==> src/rtl/inst_mem_loader_pkg.sv <==
// inst_loader_pkg: shared types and helpers for the instruction-memory loader.
//   loader_state_t  : loader FSM state encoding
//   DEFAULT_ADDR_W  : default instruction memory address width
//   DEFAULT_DATA_W  : default instruction word width
//   max_addr()      : highest address representable in addr_w bits
package inst_loader_pkg;

    localparam int unsigned DEFAULT_ADDR_W = 9;
    localparam int unsigned DEFAULT_DATA_W = 32;

    typedef enum logic [2:0] {
        StIdle,
        StGetLo,
        StGetHi,
        StWrite,
        StFinish
    } loader_state_t;

    function automatic int unsigned max_addr(input int unsigned addr_w);
        return (32'd1 << addr_w) - 32'd1;
    endfunction

endpackage

==> src/rtl/inst_mem_loader.sv <==
// inst_mem_loader: write-side initiator for the instruction memory external-load port.
// Packs a valid/ready stream of instruction words into pairs and writes one pair per
// strobe, holding the core halted for the whole load.
//
// Ports:
//   clk, rst                  : clock, synchronous active-high reset
//   start                     : one-cycle pulse, begins a load at BASE_ADDR (ignored if busy)
//   in_valid/in_data/in_last  : instruction stream; in_last marks the final word
//   in_ready                  : loader accepts in_data this cycle
//   enable_load_ex_mem        : one-cycle write strobe
//   InstExMemAddress          : write address
//   InstExMemData1/2          : even / odd word of the pair
//   enable_halt, busy         : high while a load is in progress
//   done                      : one-cycle pulse when the load ends
//   error                     : sticky address-overflow flag
//   word_count                : stream words accepted in the current/last load
//   checksum                  : (LOADER_CHECKSUM_EN only) sum of accepted words mod 2^DATA_W
//
// Build option: define LOADER_CHECKSUM_EN to add the checksum output and accumulator.
module inst_mem_loader
    import inst_loader_pkg::*;
#(
    parameter int unsigned       ADDR_W    = DEFAULT_ADDR_W,
    parameter int unsigned       DATA_W    = DEFAULT_DATA_W,
    parameter int unsigned       BASE_ADDR = 0,
    parameter logic [DATA_W-1:0] PAD_WORD  = '0
) (
    input  logic              clk,
    input  logic              rst,
    input  logic              start,
    input  logic              in_valid,
    input  logic [DATA_W-1:0] in_data,
    input  logic              in_last,
    output logic              in_ready,
    output logic              enable_load_ex_mem,
    output logic [ADDR_W-1:0] InstExMemAddress,
    output logic [DATA_W-1:0] InstExMemData1,
    output logic [DATA_W-1:0] InstExMemData2,
    output logic              enable_halt,
    output logic              busy,
    output logic              done,
    output logic              error,
    output logic [ADDR_W:0]   word_count
`ifdef LOADER_CHECKSUM_EN
    ,
    output logic [DATA_W-1:0] checksum
`endif
);

    localparam logic [ADDR_W-1:0] BaseAddr = ADDR_W'(BASE_ADDR);
    localparam logic [ADDR_W-1:0] LastAddr = ADDR_W'(max_addr(ADDR_W));
    localparam logic [ADDR_W-1:0] AddrOne  = ADDR_W'(1);
    localparam logic [ADDR_W:0]   WcOne    = (ADDR_W + 1)'(1);

    loader_state_t     state_q, state_d;
    logic [ADDR_W-1:0] addr_q, addr_d;
    logic [DATA_W-1:0] data1_q, data1_d;
    logic [DATA_W-1:0] data2_q, data2_d;
    logic [ADDR_W:0]   wc_q, wc_d;
    logic              last_pair_q, last_pair_d;
    logic              error_q, error_d;
    logic              accept;

    always_ff @(posedge clk) begin
        if (rst) begin
            state_q     <= StIdle;
            addr_q      <= BaseAddr;
            data1_q     <= '0;
            data2_q     <= '0;
            wc_q        <= '0;
            last_pair_q <= 1'b0;
            error_q     <= 1'b0;
        end else begin
            state_q     <= state_d;
            addr_q      <= addr_d;
            data1_q     <= data1_d;
            data2_q     <= data2_d;
            wc_q        <= wc_d;
            last_pair_q <= last_pair_d;
            error_q     <= error_d;
        end
    end

    assign accept = in_valid && in_ready;

    always_comb begin
        state_d     = state_q;
        addr_d      = addr_q;
        data1_d     = data1_q;
        data2_d     = data2_q;
        wc_d        = wc_q;
        last_pair_d = last_pair_q;
        error_d     = error_q;

        case (state_q)
            StIdle: begin
                if (start) begin
                    state_d = StGetLo;
                    addr_d  = BaseAddr;
                    wc_d    = '0;
                    error_d = 1'b0;
                end
            end
            StGetLo: begin
                if (accept) begin
                    data1_d     = in_data;
                    wc_d        = wc_q + WcOne;
                    last_pair_d = in_last;
                    if (in_last) begin
                        data2_d = PAD_WORD;
                        state_d = StWrite;
                    end else begin
                        state_d = StGetHi;
                    end
                end
            end
            StGetHi: begin
                if (accept) begin
                    data2_d     = in_data;
                    wc_d        = wc_q + WcOne;
                    last_pair_d = in_last;
                    state_d     = StWrite;
                end
            end
            StWrite: begin
                if (last_pair_q) begin
                    state_d = StFinish;
                end else if (addr_q == LastAddr) begin
                    // No room for another pair: truncate rather than wrap the address.
                    error_d = 1'b1;
                    state_d = StFinish;
                end else begin
                    addr_d  = addr_q + AddrOne;
                    state_d = StGetLo;
                end
            end
            StFinish: state_d = StIdle;
            default:  state_d = StIdle;
        endcase
    end

    assign in_ready           = (state_q == StGetLo) || (state_q == StGetHi);
    assign enable_load_ex_mem = (state_q == StWrite);
    assign busy               = (state_q != StIdle);
    assign enable_halt        = busy;
    assign done               = (state_q == StFinish);
    assign error              = error_q;
    assign word_count         = wc_q;
    assign InstExMemAddress   = addr_q;
    assign InstExMemData1     = data1_q;
    assign InstExMemData2     = data2_q;

`ifdef LOADER_CHECKSUM_EN
    logic [DATA_W-1:0] csum_q;

    always_ff @(posedge clk) begin
        if (rst) begin
            csum_q <= '0;
        end else if ((state_q == StIdle) && start) begin
            csum_q <= '0;
        end else if (accept) begin
            csum_q <= csum_q + in_data;
        end
    end

    assign checksum = csum_q;
`endif

endmodule

==> config.mk <==
export PLATFORM = asap7
export DESIGN_NAME = inst_mem_loader
export DESIGN_NICKNAME = d
export VERILOG_FILES = /design/src/rtl/inst_mem_loader_pkg.sv /design/src/rtl/inst_mem_loader.sv
export SDC_FILE = /design/constraint.sdc
export NUM_CORES = 1
export LEC_CHECK = 0
export ABC_CLOCK_PERIOD_IN_PS = 236
export BUFFER_PORTS_ARGS = -buffer_cell BUFx2_ASAP7_75t_R
export CAP_MARGIN = 20
export CORE_AREA = 1 1 11.9 12.1
export CORNER = TC
export CTS_BUF_LIST = BUFx8_ASAP7_75t_R
export DETAILED_ROUTE_END_ITERATION = 10
export DIE_AREA = 0 0 12.9 13.1
export GPL_TIMING_DRIVEN = 1
export PLACE_DENSITY_LB_ADDON = 0.25
export SETUP_SLACK_MARGIN = 40.0
export SLEW_MARGIN = 20
export SYNTH_ARGS = -nofsm -noshare
export SYNTH_HDL_FRONTEND = slang
export SYNTH_SLANG_ARGS = --single-unit
==> constraint.sdc <==
# times in ps, capacitances in fF
create_clock -name clk -period 236 [get_ports clk]
set_clock_uncertainty 5 [all_clocks]
set_input_delay 11.8 -clock clk [delete_from_list [all_inputs] [get_ports clk]]
set_output_delay 11.8 -clock clk [all_outputs]
set_load 1 [all_outputs]
==> results of run 1 <==
registers in the layout, summed over array words and instances (netlist names):
name,cells
InstExMemData2,32
state_q,3
error,1
InstExMemAddress,9
word_count,10
last_pair_q,1
InstExMemData1,32
layer usage:
layer / GRT usage, % / share of wire, % / up-vias
M5: 4.35 / 5.1 / 0
M2: 21.8 / 36 / 2517
M3: 20.2 / 48 / 325
M1: - / - / 1962
M6: 0 / 0 / 0
M4: 2.82 / 11 / 78
M7: 0 / 0 / -
timing repair:
| action | CTS | global route |
|---|---|---|
| gates cloned | 8 | 1 |
| pin swaps | 31 | 20 |
| hold buffers | 34 | 1 |
| hold endpoints to repair | 66 | 1 |
| resized for setup | 50 | 12 |
| setup buffers | 17 | 2 |
| setup endpoints to repair | 92 | 92 |
kinds of logic after synthesis:
kind of cell	share of synthesized area (%)
flip-flops	44.1
buffers and inverters	10.7
AND/OR/NAND/NOR	25.6
XOR/XNOR	2.03
AO/OA/AOI/OAI	17.5
where the power goes:
part           total [uW]  internal, uW  switching, uW
registers             519           491           28.5
clock network         324           167            157
logic                 386           222            164
worst register-to-register path: cells and delay by family, from the launching register on:
kind / cells / stage delay, ps
AOI/OAI and AO/OA: 1 / 18
xor gates and xnor gates: 2 / 54
buffers and inverters: 2 / 52
DFF: 1 / 70
and+or+nand+nor: 2 / 54
through the flow:
stage | setup slack (ps) | power, uW | hold slack (ps)
after floorplan | -27.6 | 742 | 25.3
after global placement | -27.1 | 822 | 44.3
after detailed placement | -32.7 | 825 | 44.3
after CTS | -25.9 | 1220 | 1.22
after global routing | -34.7 | 1260 | 0.248
final | -27.0 | 1230 | 1.62
final timing paths:
| path | endpoint | cells past startpoint | slack (ps) | start |
|---|---|---|---|---|
| worst min register to register | InstExMemData2[2] | 2 | 69 | InstExMemData2[2] |
| worst max register to register | word_count[9] | 7 | -27 | state_q[1] |
| worst min-delay path | InstExMemData1[11] | 3 | 2 | in_data[11] |
| worst max-delay path | word_count[9] | 7 | -27 | state_q[1] |
area by class of cell:
cell class              instances  area [um^2]  share of cell area (%)
multi-input cells             266         28.9                    33.9
flip-flops and latches         88         25.7                    30.1
repair buffers                239         22.0                    25.8
inverters                      92         4.05                    4.76
well taps                      80         2.33                    2.74
clock buffers                  11         1.92                    2.26
clock inverters                 5        0.379                   0.445
synth_stat cells:
cell type  count
AND2x2        12
OR3x1          7
AOI22x1        1
AO32x1         1
AND4x2         2
BUFx2         25
OR2x4          2
OR4x1          5
XNOR2x1        4
XNOR2x2        2
XOR2x2         1
DFFHQNx1      88
AND4x1         1
OR2x2          1
OA211x2       37
AND3x1        41
BUFx6f         1
AOI211x1       4
NOR3x1         2
AOI21x1        3
AND2x4         3
OA21x2         3
AO221x2        1
BUFx3          3
NAND2x1       40
INVx1         92
OR5x1          4
OR4x2          1
AO21x1        43
NOR2x1        42
OAI21x1        3
==> results.toml, run 1 <==
[outcome]
outcome = "complete, but fails checks"
failed_checks = "setup timing"

[clock_network]
clock_latency_ps = 54
clock-sinks = 88
htreeDepth = 3
cts_buffers = 9
root_buffer = "BUFx8"
clk_pin_slew_ps = 18
cts_tree = "done"
cts_buffer_depth = 2

[final_layout]
layout-drive-gt1-share_pct = 51.5
fin_util_pct = 72.7
post-route-cell-area_um2 = 85.2
final_common_cell = "BUFx2"
final_cell_mix = "BUFx2, INVx1, DFFHQNx1"
antenna_cells = 0
syn2layout_area_growth_pct = 46.4
stdcell_count = 781
nets = 733
fillers = 564

[die]
core_region_area_um2 = 117
rows = 40
die_area_um2 = 169
die_width_um = 12.9
initial_core_util_pct = 49.7
die_h_um = 13.1
ioPinCount = 126

[logic_synthesis]
synth.top_cell.area_share_pct = 44.1
yosysTopAreaCell = "DFFHQNx1"
synth.cell_area_um2 = 58.2
synthCells = 475
synth_top_cells_by_area = "DFFHQNx1, OA211x2, INVx1, AO21x1, NOR2x1"
ys_types = 31
synth-seq-area-share_pct = 44.1
ys_seq_elements = 88
syn-num-nets = 512
avgSynthCellArea_um2 = 0.123
yosysWarnings = 1

[worst_setup_path]
required_ps = 273
endpoint_kind = "flip-flop"
cpMostUsedCell = "BUFx3"
critPathKind = "reg -> reg"
start_kind = "flip-flop"
cp.arrival_ps = 300
critPathBufInv = 2
crit_family = "flip-flops"
worstPathMaxFanout = 5
crit_chain = "BUFx3 -> XOR2x2 -> AOI21x1 -> BUFx3 -> OR3x1 -> XNOR2x1 -> AND2x4"
critPathSlowestCell = "DFFHQNx2"
critPathMaxStageDelay_ps = 70

[sta]
finalSetupViolations = 87
drv_slew = 0
setup_tns_ps = -1436
setup_ws_ps = -27.0
relSlewSlack_pct = 69.5
period_share_pct = 111
rsz0062_at_grt = "yes"
hold_viol_final = 0
max_freq_mhz = 3800
finalCriticalPeriod_ps = 263
worstMarginPinSlew_ps = 97.5

[grt]
grt_max_degree = 41
grt-ovfl-total = 0
grt_usage_pct = 10.0
grt_pass1_vias = 4794
grt_pass1_wl_um = 2190

[detailed_routing]
wl_m2_um = 494
dr_wl_m4_um = 148
via_per_inst = 6.25
dr_wl_m3_um = 665
dr.pass1.iters = 4
num_vias = 4882
ant_nets = 0
drtIter0Drc = 104
drc_errors = 0
wl_per_cell_um = 1.77
drt_wl_total_um = 1380

[power]
ir_drop_mv = 8.56
power_density_mw_per_mm2 = 14400
p_leak_uw = 0.0943

[place]
gp_congestion = 0.521
io_buffers = 125
placedCellCount = 702
place_area_um2 = 74.5
dp_hpwl_um = 926

[run]
timing.max_cap.violations = 0

[hold_path]
hp-class = "in -> reg"
No activity file was read; power rests on OpenSTA's default activity.
==> run 2, diff against run 1 <==
--- a/config.mk
+++ b/config.mk
@@ -14,7 +14,9 @@
 export DETAILED_ROUTE_END_ITERATION = 10
 export DIE_AREA = 0 0 12.9 13.1
 export GPL_TIMING_DRIVEN = 1
+export MAX_ROUTING_LAYER = M5
 export PLACE_DENSITY_LB_ADDON = 0.25
+export REMOVE_ABC_BUFFERS = 1
 export SETUP_SLACK_MARGIN = 40.0
 export SLEW_MARGIN = 20
 export SYNTH_ARGS = -nofsm -noshare
==> results.toml, run 2 (synthesis gave the netlist of run 1 again) <==
[place]
pre_cts_ws_ps = -31.6
gp_congestion = 0.571
dp_hpwl_um = 919
io_buffers = 125
placedCellCount = 705

[grt]
grt_max_degree = 41
grt_usage_pct = 12.7
grt_pass1_wl_um = 2150
grt_pass1_vias = 4683
grt-ovfl-total = 0

[sta]
finalSetupViolations = 90
drv_slew = 0
period_share_pct = 113
max_freq_mhz = 3760
hold_viol_final = 0
rsz0062_at_grt = "yes"
finalCriticalPeriod_ps = 266
setup_ws_ps = -30.2
relSlewSlack_pct = 72.2
worstMarginPinSlew_ps = 88.8
setup_tns_ps = -1848

[clock_network]
cts_tree = "done"
root_buffer = "BUFx8"
cts_buffers = 9
clk_pin_slew_ps = 17
clock-sinks = 88
htreeDepth = 3
clock_latency_ps = 54
cts_buffer_depth = 2

[die]
die_h_um = 13.1
die_width_um = 12.9
rows = 40
die_area_um2 = 169
ioPinCount = 126
initial_core_util_pct = 49.7
core_region_area_um2 = 117

[worst_setup_path]
critPathSlowestCell = "DFFHQNx2"
worstPathMaxFanout = 22
start_kind = "flip-flop"
critPathMaxStageDelay_ps = 77
endpoint_kind = "flip-flop"
required_ps = 273
regToRegSetupSlack_ps = -30
cp.arrival_ps = 303
cpMostUsedCell = "BUFx6f"
crit_chain = "BUFx6f -> BUFx6f -> OR3x2 -> BUFx6f -> NAND2x1 -> OA211x2"
critPathKind = "reg -> reg"

[run]
timing.max_cap.violations = 0

[final_layout]
antenna_cells = 0
nets = 734
fin_util_pct = 69.9
final_cell_mix = "BUFx2, INVx1, DFFHQNx1"
final_common_cell = "BUFx2"
stdcell_count = 782
fillers = 590
syn2layout_area_growth_pct = 40.8
multiInputGateArea_um2 = 27.3
layout-drive-gt1-share_pct = 47.4
regArea_um2 = 25.7

[detailed_routing]
wl_per_cell_um = 1.71
drt_wl_total_um = 1340
ant_nets = 0
via_per_inst = 6.18
num_vias = 4831
drtIter0Drc = 73
dr.pass1.iters = 3
drc_errors = 0

[power]
ir_drop_mv = 7.66
power_density_mw_per_mm2 = 14400
p_leak_uw = 0.0880

[outcome]
failed_checks = "setup timing"
outcome = "complete, but fails checks"

[hold_path]
hp-class = "in -> reg"
[run 2: through the flow]
step                      hold WS [ps]  power (uW)  instance area (um^2)
final                             2.92        1180                  82.0
after floorplan                   1.51         685                  56.0
after detailed placement          44.1         792                  72.8
after global placement            44.1         789                  72.8
after global routing            0.0614        1210                  82.0
after CTS                         1.10        1170                  80.9
[run 2: power breakdown]
part           switching, uW  internal, uW
logic                    150           193
clock network            156           167
registers               21.4           491
[run 2: routing by layer]
layer | GRT usage, % | wire, um | vias up
M7 | - | 0 | -
M6 | - | 0 | 0
M5 | 3.48 | 60 | 0
M4 | 2.68 | 121 | 66
M3 | 19.8 | 633 | 287
M2 | 21.7 | 521 | 2515
M1 | - | - | 1963
[run 2: area by class of cell]
class | instances | share of cell area (%)
sequential | 88 | 31.3
clock buffer | 11 | 2.35
multi-input combinational | 266 | 33.3
clock inverter | 5 | 0.462
timing repair buffer | 240 | 24.8
inverter | 92 | 4.98
tap | 80 | 2.85
[run 2: path summary, 6_finish.rpt]
kind | from | end | cells after the start
max | state_q[0] | InstExMemData1[9] | 6
min | in_data[10] | InstExMemData1[10] | 3
max reg2reg | state_q[0] | InstExMemData1[9] | 6
min reg2reg | InstExMemData2[5] | InstExMemData2[5] | 2
[run 2: worst max-delay path: cells and delay by family, from the launching register on]
kind	cells	cell delay, ps
buf+inv	3	77
flops	1	77
simple gates	2	61
compound gates	1	28
[run 2: what timing repair did]
item,CTS,global route
hold buffers,34,0
gates cloned,5,0
pin swaps,57,15
setup endpoints to repair,92,93
hold endpoints to repair,66,0
gates resized for setup,39,13
setup buffers,15,7
==> run 3, diff against run 2 <==
--- a/config.mk
+++ b/config.mk
@@ -8,11 +8,13 @@
 export ABC_CLOCK_PERIOD_IN_PS = 236
 export BUFFER_PORTS_ARGS = -buffer_cell BUFx2_ASAP7_75t_R
 export CAP_MARGIN = 20
-export CORE_AREA = 1 1 11.9 12.1
+export CELL_PAD_IN_SITES_DETAIL_PLACEMENT = 1
+export CELL_PAD_IN_SITES_GLOBAL_PLACEMENT = 2
+export CORE_AREA = 1 1 15.1 15.3
 export CORNER = TC
 export CTS_BUF_LIST = BUFx8_ASAP7_75t_R
 export DETAILED_ROUTE_END_ITERATION = 10
-export DIE_AREA = 0 0 12.9 13.1
+export DIE_AREA = 0 0 16.1 16.3
 export GPL_TIMING_DRIVEN = 1
 export MAX_ROUTING_LAYER = M5
 export PLACE_DENSITY_LB_ADDON = 0.25
==> results.toml, run 3 (synthesis gave the netlist of run 1 again) <==
[die]
die_h_um = 16.3
rows = 52
initial_core_util_pct = 29.5
ioPinCount = 126
die_area_um2 = 262
die_width_um = 16.1
core_region_area_um2 = 197

[clock_network]
clk_pin_slew_ps = 19
root_buffer = "BUFx8"
cts_buffers = 9
clock_latency_ps = 55
cts_tree = "done"
clock-sinks = 88
cts_buffer_depth = 2
htreeDepth = 3

[worst_setup_path]
r2r_start = "state_q[1]"
required_ps = 273
endpoint_kind = "flip-flop"
worstPathMaxFanout = 12
critPathKind = "reg -> reg"
cp.arrival_ps = 296
start_kind = "flip-flop"
cp-startpoint = "state_q[1]"

[place]
placedCellCount = 727
gp_congestion = 0.574
io_buffers = 125
place_area_um2 = 73.2
dp_hpwl_um = 1030

[hold_path]
hp-class = "in -> reg"
hp-start = "in_data[24]"

[grt]
top_usage_layer = "M2"
grtUsagem4_pct = 1.81
grt_max_degree = 41
use_m2_pct = 16.2
grt_usage_pct = 9.16
use_m3_pct = 13.8
grt_pass1_vias = 4945
grt-ovfl-total = 0
grt_pass1_wl_um = 2390

[final_layout]
nets = 752
stdcell_count = 824
final_cell_mix = "BUFx2, INVx1, DFFHQNx1"
syn2layout_area_growth_pct = 45.2
final_common_cell = "BUFx2"
antenna_cells = 0
fin_util_pct = 42.9
post-route-cell-area_um2 = 84.6
multiInputGateArea_um2 = 27.5
fillers = 1300
regArea_um2 = 25.7
layout-drive-gt1-share_pct = 49.3

[sta]
hold_viol_final = 0
finalSetupViolations = 85
setup_ws_ps = -23.4
relSlewSlack_pct = 58.6
max_freq_mhz = 3850
rsz0062_at_grt = "yes"
period_share_pct = 110
drv_slew = 0
worstMarginPinSlew_ps = 133
finalCriticalPeriod_ps = 259

[detailed_routing]
ant_nets = 0
dr.pass1.iters = 2
via_per_inst = 5.92
drtIter0Drc = 34
num_vias = 4880
drt_wl_total_um = 1550
wl_per_cell_um = 1.88
drc_errors = 0

[power]
p_leak_uw = 0.0904
power_density_mw_per_mm2 = 14000
power_uw = 1180
ir_drop_mv = 3.65

[outcome]
failed_checks = "setup timing"
outcome = "complete, but fails checks"

[run]
timing.max_cap.violations = 0
## run 3: final cells by class
class                           count  share of cell area (%)
Sequential cell                    88                    30.3
Clock buffer                        9                    1.86
Multi-Input combinational cell    266                    32.6
Timing Repair Buffer              258                    26.2
Inverter                           92                    4.78
Clock inverter                      7                   0.690
Tap cell                          104                    3.59
## run 3: layer usage
layer,vias up,wire (um)
M1,2000,-
M6,0,0
M7,-,0
M3,216,711
M5,0,66
M4,74,76
M2,2590,691
## run 3: what timing repair did
item | in CTS | in global routing
gates cloned | 5 | 4
gates resized for setup | 32 | 31
hold buffers | 49 | 5
setup buffers | 7 | 11
pin swaps | 22 | 23
endpoints found under the setup margin | 92 | 92
endpoints found under the hold margin | 70 | 5
## run 3: path summary, 6_finish.rpt
path / cells after the start / endpoint / slack, ps
max: 6 / InstExMemData2[29] / -23
min: 4 / InstExMemData2[24] / 2
max reg2reg: 6 / InstExMemData2[29] / -23
min reg2reg: 2 / InstExMemData2[1] / 68
## run 3: power by group
group	leakage [uW]	switching (uW)	total (uW)	internal [uW]
Combinational	0.0682	156	359	203
Sequential	0.0194	22.3	512	490
Clock	0.00281	169	313	144
## run 3: stage by stage
stage	hold slack (ps)	TNS [ps]	setup WS, ps
finish	1.95	-1489	-23.4
global route	0.101	-2145	-31.4
CTS	0.131	-1330	-23.7
detailed placement	40.1	-1347	-26.3
global placement	39.2	-1001	-22.0
floorplan	1.51	-7838	-181
## run 3: worst max-delay path, cell delays in order (launching register included)
cell and delay [ps]:
DFFHQNx1 67, BUFx3 30, AND4x2 39, OA21x2 34
BUFx6f 26, AND3x1 26, AO21x1 16
